`src/rtl/sram_copy_dma_if.sv`:
```
// sram_copy_dma_if: both ports of a dual-port SRAM as seen by a copy engine.
//   master modport : copy engine side (drives addresses, write enables, data)
//   slave modport  : SRAM side (returns registered port A read data)
//   addr_a/we_a/data_a : port A (read side, we_a/data_a unused by the engine)
//   q_a                : port A registered read data
//   addr_b/we_b/data_b : port B (write side)
interface sram_copy_dma_if #(
    parameter int DEPTH_LOG2 = 6,
    parameter int WIDTH      = 8
);
    logic [DEPTH_LOG2-1:0] addr_a;
    logic                  we_a;
    logic [WIDTH-1:0]      data_a;
    logic [WIDTH-1:0]      q_a;
    logic [DEPTH_LOG2-1:0] addr_b;
    logic                  we_b;
    logic [WIDTH-1:0]      data_b;

    modport master (
        output addr_a, we_a, data_a, addr_b, we_b, data_b,
        input  q_a
    );

    modport slave (
        input  addr_a, we_a, data_a, addr_b, we_b, data_b,
        output q_a
    );
endinterface

```
`src/rtl/sram_copy_dma.sv`:
```
// sram_copy_dma: copies len words from a source region to a destination
// region of a dual-port SRAM. Port A streams reads, port B writes the
// returned word one cycle later, one word per cycle, 6-bit wrap-around
// addressing.
//   clk, reset          : clock, asynchronous active-high reset
//   start               : command strobe, only looked at while idle
//   src_addr, dst_addr  : first source / destination word
//   len                 : word count, 0..DEPTH legal
//   busy                : copy in progress
//   done                : one-cycle completion pulse (also for len=0)
//   err                 : one-cycle pulse for a rejected command
//   mem                 : SRAM port signals (master side)
module sram_copy_dma #(
    parameter int DEPTH_LOG2 = 6,
    parameter int WIDTH      = 8
) (
    input  logic                  clk,
    input  logic                  reset,
    input  logic                  start,
    input  logic [DEPTH_LOG2-1:0] src_addr,
    input  logic [DEPTH_LOG2-1:0] dst_addr,
    input  logic [DEPTH_LOG2:0]   len,
    output logic                  busy,
    output logic                  done,
    output logic                  err,
    sram_copy_dma_if.master       mem
);
    localparam int AW    = DEPTH_LOG2;
    localparam int LW    = DEPTH_LOG2 + 1;
    localparam int DEPTH = 1 << DEPTH_LOG2;

    typedef enum logic [1:0] {IDLE, READ0, STREAM, DRAIN} state_e;

    state_e         state_q, state_d;
    logic [AW-1:0]  addr_a_q, addr_a_d;
    logic [AW-1:0]  addr_b_q, addr_b_d;
    logic [AW-1:0]  dst_q, dst_d;
    logic [LW-1:0]  len_q, len_d;
    logic [LW-1:0]  cnt_q, cnt_d;
    logic           we_b_q, we_b_d;
    logic           busy_q, busy_d;
    logic           done_q, done_d;
    logic           err_q, err_d;

    logic [AW-1:0]  diff;
    logic [LW-1:0]  cnt_nxt;
    logic           cmd_bad;

    // Distance from source to destination, modulo depth. A destination
    // 2..len-1 words ahead would overwrite source words before they are
    // read; distances 0 and 1 are safe because each read is sampled at or
    // before the edge that writes the same address.
    assign diff    = dst_addr - src_addr;
    assign cmd_bad = (len > LW'(DEPTH)) || ((diff >= AW'(2)) && ({1'b0, diff} < len));
    assign cnt_nxt = cnt_q + 1'b1;

    always_comb begin
        state_d  = state_q;
        addr_a_d = addr_a_q;
        addr_b_d = addr_b_q;
        dst_d    = dst_q;
        len_d    = len_q;
        cnt_d    = cnt_q;
        we_b_d   = we_b_q;
        busy_d   = busy_q;
        done_d   = 1'b0;
        err_d    = 1'b0;
        case (state_q)
            IDLE: begin
                if (start) begin
                    if (cmd_bad) begin
                        err_d = 1'b1;
                    end else if (len == '0) begin
                        done_d = 1'b1;
                    end else begin
                        addr_a_d = src_addr;
                        dst_d    = dst_addr;
                        len_d    = len;
                        cnt_d    = '0;
                        busy_d   = 1'b1;
                        state_d  = READ0;
                    end
                end
            end
            READ0, STREAM: begin
                // cnt_q is the index of the word whose read data arrives
                // at this edge; it is written on the following edge.
                addr_a_d = addr_a_q + 1'b1;
                addr_b_d = (state_q == READ0) ? dst_q : addr_b_q + 1'b1;
                we_b_d   = 1'b1;
                cnt_d    = cnt_nxt;
                state_d  = (cnt_nxt == len_q) ? DRAIN : STREAM;
            end
            DRAIN: begin
                we_b_d  = 1'b0;
                busy_d  = 1'b0;
                done_d  = 1'b1;
                state_d = IDLE;
            end
            default: state_d = IDLE;
        endcase
    end

    always_ff @(posedge clk or posedge reset) begin
        if (reset) begin
            state_q  <= IDLE;
            addr_a_q <= '0;
            addr_b_q <= '0;
            dst_q    <= '0;
            len_q    <= '0;
            cnt_q    <= '0;
            we_b_q   <= 1'b0;
            busy_q   <= 1'b0;
            done_q   <= 1'b0;
            err_q    <= 1'b0;
        end else begin
            state_q  <= state_d;
            addr_a_q <= addr_a_d;
            addr_b_q <= addr_b_d;
            dst_q    <= dst_d;
            len_q    <= len_d;
            cnt_q    <= cnt_d;
            we_b_q   <= we_b_d;
            busy_q   <= busy_d;
            done_q   <= done_d;
            err_q    <= err_d;
        end
    end

    assign busy       = busy_q;
    assign done       = done_q;
    assign err        = err_q;
    assign mem.addr_a = addr_a_q;
    assign mem.we_a   = 1'b0;
    assign mem.data_a = '0;
    assign mem.addr_b = addr_b_q;
    assign mem.we_b   = we_b_q;
    // Write data is the SRAM's registered read data, passed straight through.
    assign mem.data_b = mem.q_a;
endmodule

```
`src/flat_wrapper.sv`:
```
// flat-port wrapper written by rule: the top's interface ports become plain ports
module sram_copy_dma_flat 
#(
    parameter int DEPTH_LOG2 = 6,
    parameter int WIDTH      = 8
)
  (clk, reset, start, src_addr, dst_addr, len, busy, done, err, mem_addr_a, mem_we_a, mem_data_a, mem_addr_b, mem_we_b, mem_data_b, mem_q_a);
  sram_copy_dma_if #(.DEPTH_LOG2(DEPTH_LOG2), .WIDTH(WIDTH)) mem_i ();
  input  logic clk;
  input  logic reset;
  input  logic start;
  input  logic [DEPTH_LOG2-1:0] src_addr;
  input  logic [DEPTH_LOG2-1:0] dst_addr;
  input  logic [DEPTH_LOG2:0] len;
  output logic busy;
  output logic done;
  output logic err;
  output wire logic [$bits(mem_i.addr_a)-1:0] mem_addr_a;
  output wire logic [$bits(mem_i.we_a)-1:0] mem_we_a;
  output wire logic [$bits(mem_i.data_a)-1:0] mem_data_a;
  output wire logic [$bits(mem_i.addr_b)-1:0] mem_addr_b;
  output wire logic [$bits(mem_i.we_b)-1:0] mem_we_b;
  output wire logic [$bits(mem_i.data_b)-1:0] mem_data_b;
  input wire logic [$bits(mem_i.q_a)-1:0] mem_q_a;
  assign mem_addr_a = mem_i.addr_a;
  assign mem_we_a = mem_i.we_a;
  assign mem_data_a = mem_i.data_a;
  assign mem_addr_b = mem_i.addr_b;
  assign mem_we_b = mem_i.we_b;
  assign mem_data_b = mem_i.data_b;
  assign mem_i.q_a = mem_q_a;
  sram_copy_dma #(.DEPTH_LOG2(DEPTH_LOG2), .WIDTH(WIDTH)) u_core (.clk(clk), .reset(reset), .start(start), .src_addr(src_addr), .dst_addr(dst_addr), .len(len), .busy(busy), .done(done), .err(err), .mem(mem_i));
endmodule
```
`config.mk`:
```
export PLATFORM = asap7
export DESIGN_NAME = sram_copy_dma_flat
export DESIGN_NICKNAME = d
export VERILOG_FILES = /design/src/rtl/sram_copy_dma_if.sv /design/src/rtl/sram_copy_dma.sv /design/src/flat_wrapper.sv
export SDC_FILE = /design/constraint.sdc
export NUM_CORES = 1
export LEC_CHECK = 0
export ABC_AREA = 1
export ABC_CLOCK_PERIOD_IN_PS = 390
export BUFFER_PORTS_ARGS = -buffer_cell BUFx4_ASAP7_75t_R
export CAP_MARGIN = 20
export CORE_ASPECT_RATIO = 2
export CORE_MARGIN = 2
export CORE_UTILIZATION = 25
export CORNER = BC
export DETAILED_ROUTE_END_ITERATION = 16
export PLACE_DENSITY = 0.41
export SETUP_SLACK_MARGIN = 30.0
export SYNTH_ARGS = -nofsm -noshare
export SYNTH_HDL_FRONTEND = slang
export SYNTH_SLANG_ARGS = --single-unit
```
`constraint.sdc`:
```
# times in ps, capacitances in fF
create_clock -name clk -period 390 [get_ports clk]
set_input_delay 78 -clock clk [delete_from_list [all_inputs] [get_ports clk]]
set_output_delay 78 -clock clk [all_outputs]
set_load 5 [all_outputs]
```
After elaboration in Yosys (flattened, before gate mapping)
Cells that the tools add are included.
Widths: inputs -> output; s select.
Word-level totals
  output and inout bits: 33
  logic and storage cells: 64
  input bits: 30
  register bits: 38
Cells by class
  order comparisons: 3
  multiplexer cells: 26
  $add $sub $neg: 4
  equality and inequality tests: 7
  bitwise operators: 2
  reductions and logical operators: 12
Operators with widths (number)
  $mux 6: 4
  $mux 7: 3
  $pmux 7 s2: 1
  $add 6x1->6 const B: 2
  $pmux 6 s2: 1
  $reduce_and 4->1: 3
  $mux 1: 10
  $add 7x1->7 const B: 1
  $eq 7x7->1: 1
  $gt 7x7->1 const B: 1
  $logic_not 7->1: 1
  $lt 6x7->1: 1
  $ge 6x2->1 const B: 1
  $mux 2: 3
  $ne 2x2->1 const B: 3
  $pmux 1 s2: 3
  $pmux 2 s3: 1
  $reduce_bool 2->1: 3
  $sub 6x6->6: 1
  $eq 2x2->1 const B: 2
  $reduce_and 3->1: 1
  $eq 2x1->1 const B: 1
  $logic_not 2->1: 1
  $not 1->1: 2
  other kinds (3): 3

Depth between registers and ports, before layout
Gate-level depths: netlist (run 1).
  word-level depth: 7
  depth in mapped cells: 17
  depth with buffers taken out: 16

Worst setup path before layout (run 1)
Ideal clock, no wire load.
  kind: input to register
  start point: input src_addr[0]
  end point: register u_core.addr_a_q[0] (netlist: u_core.mem.addr_a[0])
  path buffers: 0
  required time: 375.0 ps
  path slack: 60.6 ps
  setup time: 15.0 ps
  arrival time: 314.4 ps
  stages: 16
  cell sequence: INVx2 NOR2x2 INVx2 FAx1 INVx1 NAND2x2 AOI21x1 NAND2x2 NAND2x2 AND3x1 AND2x4 INVx3 AOI21x1 OAI21x1 NAND2x1 NAND2x1
Between the ends
  longest elaborated chain between the ends: 6
  elaborated cells between the ends (all ways): 11
  classes of those cells: 1 x add/sub; 2 x order compare; 1 x eq/ne; 4 x mux; 3 x reduce/logical
Ends and longest elaborated chain
  start: declaration: line flat_wrapper.sv:12  | input logic [DEPTH_LOG2-1:0] src_addr;
  $sub 6x6->6: line sram_copy_dma.sv:53  | assign diff = dst_addr - src_addr;
  $lt 6x7->1 or $ge 6x2->1 (tied branches): line sram_copy_dma.sv:54  | assign cmd_bad = (len > LW'(DEPTH)) || ((diff >= AW'(2)) && ({1'b0, diff} < len));
  $logic_and 1x1->1: line sram_copy_dma.sv:54
  $logic_or 1x1->1: line sram_copy_dma.sv:54
  $ne 2x2->1 (no line)
  $reduce_and 4->1 (no line)
  end signal: assignment: line sram_copy_dma.sv:118  | addr_a_q <= addr_a_d;
  end: declaration: line sram_copy_dma.sv:35  | logic [AW-1:0] addr_a_q, addr_a_d;
Several ways; a longest one is shown, not always the timed one. The select of a mux whose other input is x is not followed.
A chain may end at the register's enable or synchronous reset.

Worst setup path in the final report (run 1)
  start point: input src_addr[0]
  end point: register u_core.addr_a_q[3] (netlist: u_core.mem.addr_a[3])
Between the ends
  longest elaborated chain between the ends: 6
  elaborated cells between the ends (all ways): 7
  classes of those cells: 1 x add/sub; 2 x order compare; 1 x eq/ne; 3 x reduce/logical
Ends and longest elaborated chain (line)
  $sub 6x6->6 (*): sram_copy_dma.sv:53
  $lt 6x7->1 or $ge 6x2->1 (tied branches): sram_copy_dma.sv:54
  $logic_and 1x1->1 (*): sram_copy_dma.sv:54
  $logic_or 1x1->1 (*): sram_copy_dma.sv:54
  $ne 2x2->1 (no line) (*)
  $reduce_and 4->1 (no line) (*)
Mark *: on every way between the ends. The rest lies on a longest branch, timed or not.

==> results of run 1 <==
## cells by family (layout without fill, tap and decap cells)
group,count (synthesis),in the layout,share of synthesized area
and+or+nand+nor,125,125,0.269
AOI/OAI and AO/OA,86,86,0.212
buffers and inverters,76,101,0.0960
DFF,38,38,0.321
xor gates and xnor gates,27,27,0.0964
other,2,47,0.00195
adders and majority gates,1,1,0.00454
## synthesized netlist by cell type (2+ instances only)
library cell,n
NAND2x2,6
BUFx3,3
BUFx2,19
AO32x1,2
XNOR2x2,5
DFFASRHQNx1,38
AND3x1,8
INVx1,44
NAND2x1,55
AND2x2,7
NAND3x1,6
AOI21x1,20
NOR2x1,36
OAI21x1,37
XOR2x2,22
NOR2x2,3
AO221x1,2
INVx2,7
AO21x1,20
OA21x2,3
## layout make-up
class	count	area [sq um]
fillers	888	121
multi-input cells	239	26.1
flip-flops and latches	38	14.4
repair buffers	41	4.13
well taps	138	4.02
inverters	52	2.41
tie cells	47	2.06
clock buffers	8	0.991
## worst max-delay path by stage
stage	to	start	slack (ps)
2_1_floorplan	u_core.mem.addr_a[0]	src_addr[0]	61
3_3_place_gp	u_core.mem.addr_a[5]	src_addr[0]	15
3_5_place_dp	u_core.mem.addr_a[3]	src_addr[0]	12
4_1_cts	u_core.mem.addr_a[3]	src_addr[0]	59
5_1_grt	u_core.mem.addr_a[3]	src_addr[0]	46
6_report	u_core.mem.addr_a[3]	src_addr[0]	58
## per-stage QoR
| step | hold slack (ps) | std cells | total power, W | cell area (sq um) |
|---|---|---|---|---|
| 3_5_place_dp | 38.2 | 555 | 0.000925 | 53.1 |
| 2_1_floorplan | 36.9 | 400 | 0.000818 | 46.9 |
| 3_3_place_gp | 37.9 | 555 | 0.000923 | 53.1 |
| 5_1_grt | 39.2 | 563 | 0.00107 | 54.1 |
| 6_report | 38.3 | 563 | 0.00102 | 54.1 |
| 4_1_cts | 38.5 | 563 | 0.00104 | 54.1 |
## where the power goes
part / internal (W) / switching [W] / leakage, nW
clock: 0.0000627 / 0.0000515 / 0.805
combinational: 0.000272 / 0.000339 / 22.0
sequential: 0.000242 / 0.0000571 / 4.33
## sequential cells by signal (all words and copies together) (netlist names)
register and cells:
u_core.dst_q 6, u_core.done 1, u_core.err 1, u_core.mem.we_b 1, u_core.state_q 2, u_core.cnt_q 7, u_core.len_q 7, u_core.mem.addr_a 6
u_core.mem.addr_b 6, u_core.busy 1
## layer usage
| layer | vias up | share of wire |
|---|---|---|
| M7 | - | 0 |
| M6 | 0 | 0 |
| M5 | 0 | 0.036 |
| M4 | 37 | 0.052 |
| M3 | 93 | 0.60 |
| M2 | 1579 | 0.31 |
| M1 | 1191 | - |
## critical path, stage by stage
cell	delay [ps]
BUFx4	16
INVx2	8
NOR2x2	11
INVx2	11
FAx1	29
INVx1	23
NAND2x2	22
AOI21x1	15
NAND2x2	17
NAND2x2	9
AND3x1	15
AND2x4	16
INVx3	6
AOI21x1	21
OAI21x1	35
NAND2x1	12
NAND2x1	12
==> flow_summary.toml, run 1 <==
[status]
outcome = "complete, no violations"

[critical_path]
worstPathMaxFanout = 8
r2r_start = "u_core.state_q[1]"
r2r_end = "u_core.state_q[0]"
r2r.worst_path.cells = 7
worst_ep_arrival_time_ps = 361
critPathRequiredTime_ps = 419
end_kind = "flip-flop"
startpoint_type = "input pin"
reg2reg_slack_ps = 133
critPathKind = "input pin to flip-flop"

[cells_and_area]
final_cell_mix = "NAND2x1 (55), INVx1 (44), BUFx4 (42), DFFASRHQNx1 (38), TIEHIx1 (38)"
final_util = 0.309
finalNetCount = 455
final_common_cell = "NAND2x1"
synthToLayoutAreaGrowth_pct = 20.5
drive_above_1_share = 0.247
diodes = 0

[route]
dr.pass1.iters = 2
wl_m3_um = 645
drc = 0
routedWlPerCell_um = 1.90
drtIter0Drc = 77
num_vias = 2900
wirelength_mm = 1.07
vias_per_cell = 5.15
wl_m2_um = 328
wl_m4_um = 56
ant_nets = 0

[clock_network]
clockBufferDepth = 2
post-cts-setup-buffer-count = 0
clock_sinks = 38
ctsHoldBuffers = 0
clk_pin_slew_ps = 18
cts_root_buf = "BUFx4"
h-tree-depth = 2
clk_latency_ps = 44
post_cts_resized = 0
cts_buffers = 5
tritoncts = "built"

[floorplan]
io_pins = 63
start_util = 0.257
die_area_sq_um = 310
fp.dieH_um = 23.0
core_sq_um = 175
die_w_um = 13.5
rows = 69

[pwr]
leakagePower_nw = 27.1
peakVddDrop_v = 0.00301
power_density_nw_per_um2 = 18900

[logic_synthesis]
synth_area_leaders = "DFFASRHQNx1 (32%), NAND2x1 (11%), OAI21x1 (9.6%)"
ys_types = 32
avgSynthCellArea_sq_um = 0.127
yosys.area.top_type = "DFFASRHQNx1"
ys_seq_area_frac = 0.321
synth_async_sr_flop_share = 1.00
synth-seq-cells = 38
synthCells = 355
synth_ff_type = "DFFASRHQNx1"
netlist.area_leader.share = 0.321
netlist_area_sq_um = 44.9
ys_warn_count = 1

[sta]
period_needed_ps = 332
maxSlewHeadroom = 0.716
fin_tns_setup_ps = 0
max_freq_mhz = 3020
final-max-slew-violation-count = 0
hold_viol_final = 0
finalCritPeriodShare = 0.850
fin_ws_ps = 58.4
finalSetupViolCount = 0
rsz0062_at_grt = "false"
finalClockSkew_ps = 2.91
tightest_slew_ps = 90.9

[job]
drv_cap = 0

[global_routing]
grt_usage = 0.0435
grt_max_degree = 39
use_m4 = 0.0130
grt_overflow = 0
use_m2 = 0.0721
use_m3 = 0.107
grt_busiest_layer = "M3"
grt_first_pass_wirelength_mm = 1.65
first_global_vias = 2911

[placed_design]
gp_congestion = 0.525
hpwl_um = 919
io_buffers = 37
pre_cts_ws_ps = 12.0

[min_path]
min_to = "u_core.cnt_q[3]"
hold_depth = 1
hold_path.class = "flip-flop to flip-flop"
holdCritStartpoint = "u_core.cnt_q[3]"
(Power assumes the default switching activity.)
==> inputs of run 2 (changes only) <==
--- a/config.mk
+++ b/config.mk
@@ -8,11 +8,12 @@
 export ABC_AREA = 1
 export ABC_CLOCK_PERIOD_IN_PS = 390
 export BUFFER_PORTS_ARGS = -buffer_cell BUFx4_ASAP7_75t_R
-export CAP_MARGIN = 20
+export CAP_MARGIN = 30
 export CORE_ASPECT_RATIO = 2
 export CORE_MARGIN = 2
 export CORE_UTILIZATION = 25
 export CORNER = BC
+export CTS_CLUSTER_DIAMETER = 25
 export DETAILED_ROUTE_END_ITERATION = 16
 export PLACE_DENSITY = 0.41
 export SETUP_SLACK_MARGIN = 30.0
==> constraint.sdc (replaced) <==
# times in ps, capacitances in fF
create_clock -name clk -period 390 [get_ports clk]
set_input_delay 0 -clock clk [delete_from_list [all_inputs] [get_ports clk]]
set_output_delay 0 -clock clk [all_outputs]
set_load 5 [all_outputs]
==> flow_summary.toml, run 2 (synthesis results as in run 1) <==
[floorplan]
rows = 69
start_util = 0.257
fp.dieH_um = 23.0
die_w_um = 13.5
io_pins = 63
die_area_sq_um = 310
core_sq_um = 175

[critical_path]
crit_slowest_cell = "OAI21x1"
crit_top_cell = "NAND2x2"
critPathRequiredTime_ps = 419
worst_ep_arrival_time_ps = 286
startpoint_type = "input pin"
cpPeakStageDelay_ps = 34
path_depth = 17
crit_chain = "BUFx2 -> BUFx4 -> NOR2x2 -> INVx2 -> FAx1 -> INVx1 -> NAND2x2 -> AOI21x1 -> NAND2x2 -> NAND2x2 -> AND3x1 -> AND2x4 -> INVx3 -> AOI21x1 -> OAI21x1 -> NAND2x1 -> NAND2x1"
r2r.worst_path.cells = 8
end_kind = "flip-flop"
worstPathMaxFanout = 8
crit_family = "simple AND/OR/NAND/NOR gates"
critPathKind = "input pin to flip-flop"
critPathBufInv = 5

[placed_design]
hpwl_um = 916
dp_cells = 554
dpl_cell_area_sq_um = 53.1
io_buffers = 37
gp_congestion = 0.523

[sta]
maxSlewHeadroom = 0.678
finalCritPeriodShare = 0.659
tightest_slew_ps = 103
hold_viol_final = 0
rsz0062_at_grt = "false"
finalClockSkew_ps = 2.31
period_needed_ps = 257
fin_tns_setup_ps = 0
final-max-slew-violation-count = 0
finalSetupViolCount = 0
hold_ws_ps = 0.102
max_freq_mhz = 3890

[min_path]
hold_path.class = "input pin to output pin"
hold_depth = 0

[cells_and_area]
drive_above_1_share = 0.297
largestRegisters = "u_core.cnt_q: 7 flops, u_core.len_q: 7 flops"
finalNetCount = 485
diodes = 0
synthToLayoutAreaGrowth_pct = 25.4
layout.cells.non_filler = 593
final_cell_mix = "NAND2x1 (55), INVx1 (44), BUFx4 (42), DFFASRHQNx1 (38), TIEHIx1 (38)"
final_common_cell = "NAND2x1"
final_cell_area_sq_um = 56.4

[route]
wirelength_mm = 1.08
wl_m4_um = 43
num_vias = 3071
wl_m3_um = 648
routedWlPerCell_um = 1.82
ant_nets = 0
dr.pass1.iters = 2
wl_m2_um = 351
drc = 0
vias_per_cell = 5.18
drtIter0Drc = 83

[clock_network]
cts_root_buf = "BUFx4"
clk_latency_ps = 43
clk_pin_slew_ps = 15
tritoncts = "built"
clock_sinks = 38
post_cts_resized = 0
post-cts-setup-buffer-count = 0
clockBufferDepth = 2
h-tree-depth = 2
cts_buffers = 5

[status]
outcome = "complete, no violations"

[pwr]
peakVddDrop_v = 0.00313
power_density_nw_per_um2 = 18300
leakagePower_nw = 28.4

[global_routing]
grt_overflow = 0
grt_max_degree = 39
grt_first_pass_wirelength_mm = 1.72
first_global_vias = 3101
grt_usage = 0.0448

[job]
drv_cap = 0
run 2: cell count changes in the layout (fill, tap and decap cells not counted):
cell and change:
BUFx2 +31, BUFx3 -2, BUFx6f +1
run 2: report_power, final:
part	internal (W)	leakage [nW]	switching (W)
clock network	0.0000627	0.805	0.0000501
logic	0.000277	23.3	0.000342
registers	0.000242	4.33	0.0000579
total	0.000582	28.4	0.000450
run 2: final cells by class:
| class | instances | area [sq um] |
|---|---|---|
| Clock buffer | 8 | 0.991 |
| Inverter | 52 | 2.41 |
| Fill cell | 919 | 119 |
| Timing Repair Buffer | 71 | 6.36 |
| Multi-Input combinational cell | 239 | 26.1 |
| Tap cell | 138 | 4.02 |
| Tie cell | 47 | 2.06 |
| Sequential cell | 38 | 14.4 |
run 2: what timing repair did:
item / in CTS / in global routing
endpoints found under the setup margin: 0 / 0
endpoints found under the hold margin: 54 / 1
hold buffers: 30 / 1
run 2: path summary, 6_finish.rpt:
check,to,start,slack [ps]
min in group asynchronous,u_core.cnt_q[1],reset,11
setup / recovery,u_core.mem.addr_a[4],dst_addr[0],133
hold / removal,mem_data_b[1],mem_q_a[1],0.1
hold reg to reg,u_core.cnt_q[3],u_core.cnt_q[3],38
max in group asynchronous,u_core.mem.addr_b[4],reset,350
setup reg to reg,u_core.state_q[0],u_core.cnt_q[0],159
run 2: metal layers:
metal	vias to the layer above	track usage	share of wire
M2	1703	0.0784	0.32
M5	0	0.0161	0.034
M4	39	0.0117	0.040
M1	1251	-	-
M6	0	0	0
M7	-	0	0
M3	78	0.108	0.60
run 2: metrics by stage:
step / utilization / power, W / worst slack [ps]
after global placement: 0.303 / 0.000917 / 90.3
after floorplan: - / 0.000818 / 139
after global routing: 0.322 / 0.00108 / 121
final: 0.322 / 0.00103 / 133
after CTS: 0.322 / 0.00105 / 134
after detailed placement: 0.303 / 0.000926 / 94.9
==> inputs of run 3 (changes only) <==
--- a/config.mk
+++ b/config.mk
@@ -6,7 +6,7 @@
 export NUM_CORES = 1
 export LEC_CHECK = 0
 export ABC_AREA = 1
-export ABC_CLOCK_PERIOD_IN_PS = 390
+export ABC_CLOCK_PERIOD_IN_PS = 222
 export BUFFER_PORTS_ARGS = -buffer_cell BUFx4_ASAP7_75t_R
 export CAP_MARGIN = 30
 export CORE_ASPECT_RATIO = 2
@@ -15,7 +15,7 @@
 export CORNER = BC
 export CTS_CLUSTER_DIAMETER = 25
 export DETAILED_ROUTE_END_ITERATION = 16
-export PLACE_DENSITY = 0.41
+export PLACE_DENSITY = 0.42
 export SETUP_SLACK_MARGIN = 30.0
 export SYNTH_ARGS = -nofsm -noshare
 export SYNTH_HDL_FRONTEND = slang
==> constraint.sdc (replaced) <==
# times in ps, capacitances in fF
create_clock -name clk -period 222 [get_ports clk]
set_input_delay 0 -clock clk [delete_from_list [all_inputs] [get_ports clk]]
set_output_delay 0 -clock clk [all_outputs]
set_load 5 [all_outputs]
==> flow_summary.toml, run 3 (synthesis results as in run 1) <==
[status]
outcome = "complete, no violations"

[floorplan]
die_w_um = 13.5
core_sq_um = 175
io_pins = 63
die_area_sq_um = 310
start_util = 0.257
fp.dieH_um = 23.0
rows = 69

[cells_and_area]
synthToLayoutAreaGrowth_pct = 40.4
largestRegisters = "u_core.cnt_q: 7 flops, u_core.len_q: 7 flops"
final_cell_mix = "BUFx3 (55), INVx1 (44), NAND2x1 (41), BUFx4 (40)"
finalNetCount = 543
drive_above_1_share = 0.405
final_common_cell = "BUFx3"
diodes = 0

[route]
wl_m3_um = 711
wl_m4_um = 42
drc = 0
dr.pass1.iters = 2
wirelength_mm = 1.14
ant_nets = 0
num_vias = 3300
vias_per_cell = 5.07
drtIter0Drc = 17
routedWlPerCell_um = 1.75
wl_m2_um = 349

[critical_path]
worstPathMaxFanout = 2
worstSetupEndpoint = "u_core.state_q[0]"
r2r_end = "u_core.state_q[0]"
worst_ep_arrival_time_ps = 239
startpoint_type = "flip-flop"
critPathRequiredTime_ps = 251
critPathLaunch = "u_core.cnt_q[0]"
critPathKind = "flip-flop to flip-flop"
reg2reg_slack_ps = 13
r2r.worst_path.cells = 8
r2r_start = "u_core.cnt_q[0]"
end_kind = "flip-flop"

[global_routing]
grt_first_pass_wirelength_mm = 1.78
grt_usage = 0.0463
grt_overflow = 0
first_global_vias = 3327
grt_max_degree = 26

[clock_network]
clock_sinks = 38
tritoncts = "built"
cts_buffers = 5
cts_root_buf = "BUFx4"
clk_latency_ps = 44
clk_pin_slew_ps = 19
clockBufferDepth = 2
h-tree-depth = 2

[placed_design]
pre_cts_ws_ps = -43.3
hpwl_um = 962
io_buffers = 37
gp_congestion = 0.530

[min_path]
hold_path.class = "input pin to output pin"

[pwr]
power_density_nw_per_um2 = 31200
leakagePower_nw = 35.1
peakVddDrop_v = 0.00522

[sta]
finalCritPeriodShare = 0.943
fin_ws_ps = 12.6
tightest_slew_ps = 93.6
rsz0062_at_grt = "true"
final-max-slew-violation-count = 0
period_needed_ps = 209
finalSetupViolCount = 0
max_freq_mhz = 4780
finalClockSkew_ps = 3.24
hold_viol_final = 0
maxSlewHeadroom = 0.707
fin_tns_setup_ps = 0

[job]
drv_cap = 0
run 3: cell count changes in the layout (fill, tap and decap cells not counted), sizes merged:
cell  previous run  this run
BUF             79       137
run 3: per-stage QoR:
stage                     power [W]  area, sq um   util  hold slack (ps)  instances
after detailed placement    0.00170         57.3  0.328            0.103        597
after global routing        0.00205         63.1  0.360            0.128        651
after CTS                   0.00198         62.5  0.357            0.103        644
after global placement      0.00169         57.3  0.328            0.103        597
after floorplan             0.00144         47.1      -             2.46        400
final                       0.00197         63.1  0.360            0.102        651
run 3: layer usage:
| metal | track usage | vias up |
|---|---|---|
| M6 | 0.000203 | 0 |
| M4 | 0.0104 | 35 |
| M5 | 0.0160 | 2 |
| M7 | 0 | - |
| M3 | 0.118 | 71 |
| M1 | - | 1367 |
| M2 | 0.0742 | 1825 |
run 3: area by class of cell:
| type | count | area (sq um) |
|---|---|---|
| Fill cell | 958 | 112 |
| Clock buffer | 8 | 1.04 |
| Inverter | 52 | 2.51 |
| Multi-Input combinational cell | 239 | 27.0 |
| Tap cell | 138 | 4.02 |
| Tie cell | 47 | 2.06 |
| Sequential cell | 38 | 14.4 |
| Timing Repair Buffer | 129 | 12.0 |
run 3: how the worst min path moves through the flow:
| stage | start | end | depth (start not counted) |
|---|---|---|---|
| 2_1_floorplan | dst_addr[0] | u_core.dst_q[0] | 2 |
| 3_3_place_gp | mem_q_a[0] | mem_data_b[0] | 0 |
| 3_5_place_dp | mem_q_a[0] | mem_data_b[0] | 0 |
| 4_1_cts | mem_q_a[0] | mem_data_b[0] | 0 |
| 5_1_grt | mem_q_a[0] | mem_data_b[0] | 0 |
| 6_report | mem_q_a[1] | mem_data_b[1] | 0 |
run 3: report_power, final:
group | switching (W) | internal (W) | leakage, nW
registers | 0.0000906 | 0.000425 | 4.33
clock network | 0.0000892 | 0.000114 | 0.837
logic | 0.000660 | 0.000589 | 29.9
run 3: worst max-delay path, cell delays in order (launching register included):
cell	delay, ps
DFFASRHQNx1	46
NOR2x1	13
AND2x2	20
NAND2x2	10
NOR2x1	12
XOR2x2	28
XOR2x2	24
AND5x1	28
AO21x1	14
run 3: what timing repair did:
item                                    CTS  global route
hold buffers                             28             1
gates resized for setup                  19             0
endpoints found under the hold margin    28             1
setup buffers                            10             6
gates cloned                              1             0
pin swaps                                30            12
endpoints found under the setup margin   29            28
